--- src/rtl/dcache_ctrl_pkg.sv ---
// Shared op codes, FSM encoding and access-classification helpers for the
// data-cache access controller.
package dcache_ctrl_pkg;

   localparam logic [3:0] OP_IDLE = 4'b0000;
   localparam logic [3:0] OP_LB   = 4'b1000;
   localparam logic [3:0] OP_LH   = 4'b1001;
   localparam logic [3:0] OP_LW   = 4'b1010;
   localparam logic [3:0] OP_SB   = 4'b1011;
   localparam logic [3:0] OP_LBU  = 4'b1100;
   localparam logic [3:0] OP_LHU  = 4'b1101;
   localparam logic [3:0] OP_SH   = 4'b1110;
   localparam logic [3:0] OP_SW   = 4'b1111;

   typedef enum logic [1:0] {
      ST_IDLE   = 2'd0,
      ST_ACCESS = 2'd1,
      ST_SPLIT  = 2'd2,
      ST_RESP   = 2'd3
   } state_e;

   function automatic logic is_load(input logic [3:0] op);
      return (op == OP_LB) || (op == OP_LH) || (op == OP_LW) ||
             (op == OP_LBU) || (op == OP_LHU);
   endfunction

   function automatic logic is_half(input logic [3:0] op);
      return (op == OP_LH) || (op == OP_LHU) || (op == OP_SH);
   endfunction

   function automatic logic is_word(input logic [3:0] op);
      return (op == OP_LW) || (op == OP_SW);
   endfunction

   function automatic logic is_misaligned(input logic [3:0] op, input logic [1:0] a);
      return (is_half(op) && a[0]) || (is_word(op) && (a != 2'b00));
   endfunction

   // Number of byte beats a split access needs.
   function automatic logic [2:0] nbeats(input logic [3:0] op);
      if (is_word(op)) return 3'd4;
      if (is_half(op)) return 3'd2;
      return 3'd1;
   endfunction

endpackage

--- src/rtl/dcache_load_extend.sv ---
// Sign/zero extension of raw load data according to the load op.
// Store ops and idle produce zero.
module dcache_load_extend
   import dcache_ctrl_pkg::*;
(
   input  logic [3:0]  op_i,
   input  logic [31:0] raw_i,
   output logic [31:0] data_o
);

   always_comb begin
      data_o = 32'h0;
      case (op_i)
         OP_LB:   data_o = {{24{raw_i[7]}}, raw_i[7:0]};
         OP_LH:   data_o = {{16{raw_i[15]}}, raw_i[15:0]};
         OP_LW:   data_o = raw_i;
         OP_LBU:  data_o = {24'h0, raw_i[7:0]};
         OP_LHU:  data_o = {16'h0, raw_i[15:0]};
         default: data_o = 32'h0;
      endcase
   end

endmodule

--- src/rtl/dcache_access_ctrl.sv ---
// Sequencer between MEM stage and data cache: one request at a time,
// misaligned halfword/word accesses split into byte beats or rejected.
module dcache_access_ctrl
   import dcache_ctrl_pkg::*;
#(
   parameter bit SPLIT_EN = 1'b1,
   parameter int ADDR_W   = 32
) (
   input  logic              clk_i,
   input  logic              rst_ni,
   input  logic              req_valid_i,
   output logic              req_ready_o,
   input  logic [3:0]        req_op_i,
   input  logic [ADDR_W-1:0] req_addr_i,
   input  logic [31:0]       req_wdata_i,
   output logic              rsp_valid_o,
   output logic [31:0]       rsp_rdata_o,
   output logic              rsp_err_o,
   output logic              busy_o,
   output logic [ADDR_W-1:0] dc_addr_o,
   output logic [31:0]       dc_wdata_o,
   output logic [3:0]        dc_sel_o,
   input  logic [31:0]       dc_rdata_i,
   input  logic              dc_busy_i
);

   typedef struct packed {
      logic [3:0]        op;
      logic [ADDR_W-1:0] addr;
      logic [31:0]       wdata;
   } req_t;

   state_e      state_q, state_d;
   req_t        req_q;
   logic [1:0]  beat_q;
   logic        err_q;
   logic        busy_q;
   logic [31:0] raw_q;
   logic [31:0] ext_data;
   logic        hs, mis, last_beat;

   assign hs        = (state_q == ST_IDLE) && req_valid_i && req_op_i[3];
   assign mis       = is_misaligned(req_op_i, req_addr_i[1:0]);
   assign last_beat = ({1'b0, beat_q} == (nbeats(req_q.op) - 3'd1));

   always_ff @(posedge clk_i or negedge rst_ni) begin
      if (!rst_ni) state_q <= ST_IDLE;
      else         state_q <= state_d;
   end

   always_comb begin
      state_d = state_q;
      case (state_q)
         ST_IDLE: begin
            if (hs) begin
               if (!mis)          state_d = ST_ACCESS;
               else if (SPLIT_EN) state_d = ST_SPLIT;
               else               state_d = ST_RESP;
            end
         end
         ST_ACCESS: if (!dc_busy_i) state_d = ST_RESP;
         ST_SPLIT:  if (!dc_busy_i && last_beat) state_d = ST_RESP;
         ST_RESP:   state_d = ST_IDLE;
         default:   state_d = ST_IDLE;
      endcase
   end

   // raw_q doubles as the aligned capture and the split assembly register.
   always_ff @(posedge clk_i or negedge rst_ni) begin
      if (!rst_ni) begin
         req_q  <= '0;
         beat_q <= 2'd0;
         err_q  <= 1'b0;
         busy_q <= 1'b0;
         raw_q  <= 32'h0;
      end else begin
         busy_q <= (state_d != ST_IDLE);
         case (state_q)
            ST_IDLE: begin
               if (hs) begin
                  req_q  <= '{op: req_op_i, addr: req_addr_i, wdata: req_wdata_i};
                  beat_q <= 2'd0;
                  raw_q  <= 32'h0;
                  err_q  <= mis && !SPLIT_EN;
               end
            end
            ST_ACCESS: begin
               if (!dc_busy_i && is_load(req_q.op)) raw_q <= dc_rdata_i;
            end
            ST_SPLIT: begin
               if (!dc_busy_i) begin
                  if (is_load(req_q.op)) raw_q[{beat_q, 3'b000} +: 8] <= dc_rdata_i[7:0];
                  beat_q <= beat_q + 2'd1;
               end
            end
            default: ;
         endcase
      end
   end

   dcache_load_extend u_ext (
      .op_i   (req_q.op),
      .raw_i  (raw_q),
      .data_o (ext_data)
   );

   always_comb begin
      req_ready_o = 1'b0;
      rsp_valid_o = 1'b0;
      rsp_rdata_o = 32'h0;
      rsp_err_o   = 1'b0;
      dc_sel_o    = OP_IDLE;
      dc_addr_o   = '0;
      dc_wdata_o  = 32'h0;
      case (state_q)
         ST_IDLE: req_ready_o = 1'b1;
         ST_ACCESS: begin
            dc_sel_o   = req_q.op;
            dc_addr_o  = req_q.addr;
            dc_wdata_o = req_q.wdata;
         end
         ST_SPLIT: begin
            dc_addr_o = req_q.addr + ADDR_W'(beat_q);
            if (is_load(req_q.op)) begin
               dc_sel_o = OP_LBU;
            end else begin
               dc_sel_o   = OP_SB;
               dc_wdata_o = {24'h0, req_q.wdata[{beat_q, 3'b000} +: 8]};
            end
         end
         ST_RESP: begin
            rsp_valid_o = 1'b1;
            rsp_err_o   = err_q;
            rsp_rdata_o = err_q ? 32'h0 : ext_data;
         end
         default: ;
      endcase
   end

   assign busy_o = busy_q;

endmodule

--- config.mk ---
export PLATFORM = asap7
export DESIGN_NAME = dcache_access_ctrl
export DESIGN_NICKNAME = d
export VERILOG_FILES = /design/src/rtl/dcache_ctrl_pkg.sv /design/src/rtl/dcache_load_extend.sv /design/src/rtl/dcache_access_ctrl.sv
export SDC_FILE = /design/constraint.sdc
export NUM_CORES = 1
export LEC_CHECK = 0
export BUFFER_PORTS_ARGS = -buffer_cell BUFx2_ASAP7_75t_R
export CAP_MARGIN = 30
export CORE_UTILIZATION = 54
export CORNER = TC
export CTS_CLUSTER_SIZE = 8
export DETAILED_ROUTE_END_ITERATION = 8
export PLACE_DENSITY = 0.82
export SYNTH_ARGS = -nofsm -noshare
export SYNTH_HDL_FRONTEND = slang
export SYNTH_SLANG_ARGS = --single-unit
export TNS_END_PERCENT = 50
--- constraint.sdc ---
# times in ps, capacitances in fF
create_clock -name clk_i -period 510 [get_ports clk_i]
set_clock_uncertainty 5 [all_clocks]
set_input_delay 51 -clock clk_i [delete_from_list [all_inputs] [get_ports clk_i]]
set_output_delay 51 -clock clk_i [all_outputs]
set_load 2 [all_outputs]
== After elaboration in Yosys (flattened, before gate mapping) ==
Index checks and enable logic that the tools add are counted.
Cells by class
  reduce and logical (&&, ||, !) cells: 26
  $mul: 0
  $add $sub $neg: 4
  eq/ne operators: 20
  div/mod/pow operators: 0
  shifts and indexed selects: 3
  bitwise gates (word level): 0
  mux-type cells: 30
  order comparisons: 0
Operators by type and width (count)
  two-way mux 32 bit: 5
  case mux 32 bit (5 select lines): 1
  case mux 32 bit (2 select lines): 2
  case mux 32 bit (3 select lines): 1
  == test 4 bit, second input constant: 12
  adder 32 x 2 -> 32 bit: 1
  bitwise mux 32 bit: 1
  variable shift 8 x 7 -> 32 bit, first input constant: 1
  indexed part select 32 x 6 -> 8 bit: 1
  indexed part select 8 x 7 -> 32 bit: 1
  two-way mux 3 bit: 5
  two-way mux 2 bit: 6
  logical OR 1 bit: 11
  two-way mux 8 bit: 1
  inequality test 2 bit, second input constant: 4
  case mux 2 bit (4 select lines): 1
  case mux 4 bit (2 select lines): 1
  negation 5 -> 7 bit: 1
  logical AND 1 bit: 6
  nonzero test 2 bit: 3
  two-way mux 1 bit: 5
  AND reduction 5 bit: 1
  == test 2 bit, second input constant: 2
  case mux 2 bit (2 select lines): 1
  other kinds (9): 9
Storage, ports and cells
  flip-flop bits (word level): 105
  output and inout port bits: 104
  memories kept: 0
  bits in latches: 0
  word-level logic and storage cells: 90
  bits in read-only memories: 0
  input bits: 104
  RAM bits: 0

== Depth between registers and ports, before layout ==
  word-level depth: 13
  mapped depth: 10
  gate-level depth less buffers: 8

== Hierarchy ==
Synthesis repeated with hierarchy kept, for this count alone.
Unflattened totals
  cell total of the unflattened synthesis: 726
  area, all modules: 98.984 sq um
By module, submodules not included
  dcache_access_ctrl: cells an instance 677, instances 1, area an instance 94.070 sq um
  dcache_load_extend: cells an instance 49, instances 1, area an instance 4.913 sq um

== Worst setup path before layout ==
OpenSTA, ideal clock, no wires.
  path kind: flip-flop to output port
  start point: reg beat_q[1]
  end point: out dc_addr_o[26]
  path slack: 56.2 ps
  data arrival time: 397.8 ps
  required time: 454.0 ps
  buffers on the path: 3
  stages on the path, launching flop included: 11
  cell sequence: DFFASRHQNx1 > BUFx2 > INVx1 > BUFx2 > FAx1 > OR4x1 > OR5x1 > BUFx3 > OR4x1 > XOR2x2 > AND2x4
Between the ends
  longest elaborated chain between the ends: 2
RTL lines
  start, declared: line dcache_access_ctrl.sv:35  | logic [1:0] beat_q;
  start signal, assigned: line dcache_access_ctrl.sv:93  | beat_q <= beat_q + 2'd1;
  adder 32 x 2 -> 32 bit: line dcache_access_ctrl.sv:123  | dc_addr_o = req_q.addr + ADDR_W'(beat_q);
  case mux 32 bit (2 select lines): line dcache_access_ctrl.sv:115  | case (state_q)
  end, declared: line dcache_access_ctrl.sv:20  | output logic [ADDR_W-1:0] dc_addr_o,
No other way between the ends.

== Worst setup path after layout ==
  start point: reg beat_q[0]
  end point: out dc_addr_o[8]
The elaborated chain is that of the path after synthesis.

==> results by group <==
Timing
  • Final period util: 96.9%
  • Max_slew headroom: 40.3%
  • Slew @ Worst Pin: 191 ps
  • Slew Viols, Final: 0
  • FMAX: 2020 MHz
  • Final hold slack: 4.93 ps
  • Final Setup Violations: 0
  • Final Hold Viols: 0
  • RSZ-0062 raised after global routing: yes
  • Min cycle time layout: 494 ps
  • Final worst setup slack: 16.0 ps

Global routing
  • First-pass GRT wire length: 3740 um
  • Vias in the first global route: 7405
  • Largest net degree at the start of global routing: 99
  • Global-route usage over all layers: 12.4%
  • Total gr overflow: 0

Critical path
  • Setup crit end kind: primary output
  • Critical path origin: beat_q[0]$_DFFE_PN0P_
  • Critical R2R Capture: req_q[56]$_DFFE_PN0P_
  • Startpoint types: flop
  • Crit path max fanout: 4
  • WP data arrival: 438 ps
  • Crit path required time: 454 ps
  • Critical path type: reg2out
  • Slack of the worst reg-to-reg path: 80 ps
  • FF-to-FF Start: state_q[0]$_DFF_PN0_
  • R2R depth: 5

Cells and area
  • # diodes: 0
  • Register area: 39.8 um^2
  • FILL cells: 887
  • Fin nets: 1170
  • P&R area growth vs syn: 30.0%
  • Footprint of the multi-input gates: 50.2 um^2
  • Design area: 125 um^2
  • Final Util: 71.2%
  • Share of cells above drive strength 1: 41.0%

Power and ir drop
  • Static Leak: 89.7 nW
  • Max VDD drop: 3610 uV
  • Total power: 1.53 mW
  • Power Density: 12200 nW/um^2

Clocking
  • Total number of H-tree levels: 3
  • Clk pin slew, worst setup/hold paths: 31 ps
  • CTS sink count: 105
  • Root buf cell: BUFx4
  • CTS tree: built
  • Num CTS Buffers: 9
  • Clock Path Buffers: 2
  • Worst skew pair latency: 67 ps

Outcome
  • Status: completed

Detailed routing
  • Total wire length: 2410 um
  • ANT nets after route: 0
  • Post-route DRC violation count: 0
  • Vias: 8077
  • Vias per cell: 6.92
  • Drt pass-1 iters: 4
  • Drt initial violations: 252
  • Wire per inst: 2.06 um

Floorplan
  • Number of I/O pins: 208
  • Starting Density: 54.8%
  • Num rows: 49
  • Core box area: 176 um^2
  • Die area: 236 um^2
  • Die height: 15.3 um
  • Die Width: 15.3 um

Yosys
  • Post-synthesis adder-cell area fraction: 0.348%
  • #FFs+latches synth: 105
  • Main combinational cell family by area after synthesis: compound AO/OA/AOI/OAI gates
  • Synth top area share: 41.4%
  • Simple-gate share of the synthesized area: 23.1%
  • Gate count after technology mapping: 698
  • Register area share after synthesis: 41.4%
  • Yosys top cell by area: DFFASRHQNx1
  • Post-synthesis cell type count: 34
  • Synthesized cell area: 96.2 um^2
  • Mean post-synth cell area: 0.138 um^2
  • Top post-synthesis cells by area: DFFASRHQNx1, NOR2x1, AO21x1, OA21x2, BUFx2
  • XOR/XNOR Fraction of Synth Area: 3.83%
  • Ys Warns: 1
  • Compound-Gate Fraction of Synth Area: 24.7%

Placed design
  • Hpwl dp: 1770 um
  • Global placer's final weighted congestion: 0.613
  • Area after DPL: 116 um^2
  • I/O Buffers: 206
  • Setup WS pre-CTS: 39.0 ps

Hold path
  • Min-delay src: dc_rdata_i[0]
  • Worst Hold Path EP: raw_q[0]$_DFFE_PN0P_
  • Type of the most critical hold path: in2reg
  • Hold Path Stages: 2

Job
  • Max-cap check violation count: 0
-- stage by stage --
| stage | std cells | TNS, ps |
|---|---|---|
| after global placement | 1059 | 0 |
| after floorplan | 802 | 0 |
| final | 1168 | 0 |
| after global routing | 1168 | -2.68 |
| after detailed placement | 1060 | 0 |
| after CTS | 1156 | 0 |
-- cell type report --
class	count	area share [%]
sequential	105	31.8
tie	106	3.71
clock buffer	10	0.897
timing repair buffer	310	19.1
inverter	42	1.48
tap	98	2.28
multi-input combinational	491	40.1
clock inverter	6	0.652
-- cell families (layout without fill, tap and decap cells) --
kind of cell	Yosys count	count (layout)
simple gates	247	247
flops	105	105
fa+ha+maj	2	2
compound gates	219	219
buf+inv	100	368
xor+xnor	23	23
other cells	2	106
-- cells in the mapped netlist, drive strengths merged --
cell and count:
BUF 58, AO221 1, OA31 1, AO22 24, AO21 90, AND2 30
OR4 23, TIELO 1, AND3 17, XNOR2 7, DFFASRHQN 105, AOI21 3
NOR2 123, MAJ 1, OR3 26, FA 1, NAND2 16, OA211 2
AO32 17, TIEHI 1, AOI22 8, INV 42, OAI21 9, XOR2 16
OA21 41, OR2 9, OAI22 21, AOI211 2, OR5 3
-- state kept, by name (all words and copies together), names as in the netlist --
name	cells
beat_q	2
raw_q	32
req_q	68
state_q	2
busy_o	1
-- power breakdown --
group	leakage (nW)	internal (mW)	total, mW	switching [mW]
clock	2.12	0.0475	0.135	0.0877
combinational	70.1	0.436	0.884	0.448
sequential	17.5	0.374	0.510	0.135
-- what timing repair did --
action | 4_1_cts | 5_1_grt
pin swaps | 2 | 15
hold buffers | 76 | 7
endpoints found under the hold margin | 96 | 9
endpoints found under the setup margin | 14 | 9
setup buffers | 4 | 5
gates resized for setup | 2 | 12
-- layout by cell type (no fill, tap or decap), drive strengths merged, types with 3 or more instances in the layout --
cell       Yosys  layout
BUF           58     320
OA21          41      41
XNOR2          7       7
OR3           26      26
NOR2         123     123
INV           42      47
AOI22          8       8
TIEHI          1     105
OAI22         21      21
DFFASRHQN    105     105
OAI21          9       9
AND2          30      30
AOI21          3       3
AND3          17      17
OR2            9       9
AO22          24      24
OR5            3       3
OR4           23      23
XOR2          16      16
AO21          90      90
NAND2         16      16
AO32          17      17
-- critical path: stages (launching register included) --
cell         delay (ps)
DFFASRHQNx1          66
OR2x2                31
INVx2                11
FAx1                 28
OR4x1                50
BUFx3                24
BUFx4f               19
OR2x2                25
OR4x1                43
XOR2x2               35
AND2x2               20
BUFx6f               17
-- metal layers --
metal | vias to the layer above | routed length, um | share of wire (%) | track usage [%]
M1 | 3033 | - | - | -
M5 | 0 | 116 | 4.8 | 4.18
M7 | - | 0 | 0 | 0
M4 | 124 | 354 | 15 | 4.69
M6 | 0 | 0 | 0 | 0
M2 | 4247 | 811 | 34 | 28.7
M3 | 673 | 1120 | 47 | 23.8
-- worst max-delay path by stage --
stage | to | slack [ps] | cells past startpoint
final | dc_addr_o[8] | 16 | 11
after global routing | dc_addr_o[12] | -2 | 10
after CTS | dc_addr_o[28] | 3 | 9
after detailed placement | dc_addr_o[28] | 39 | 9
after global placement | dc_addr_o[20] | 47 | 9
after floorplan | dc_addr_o[26] | 56 | 10
Power figures use the tool's default switching activity.
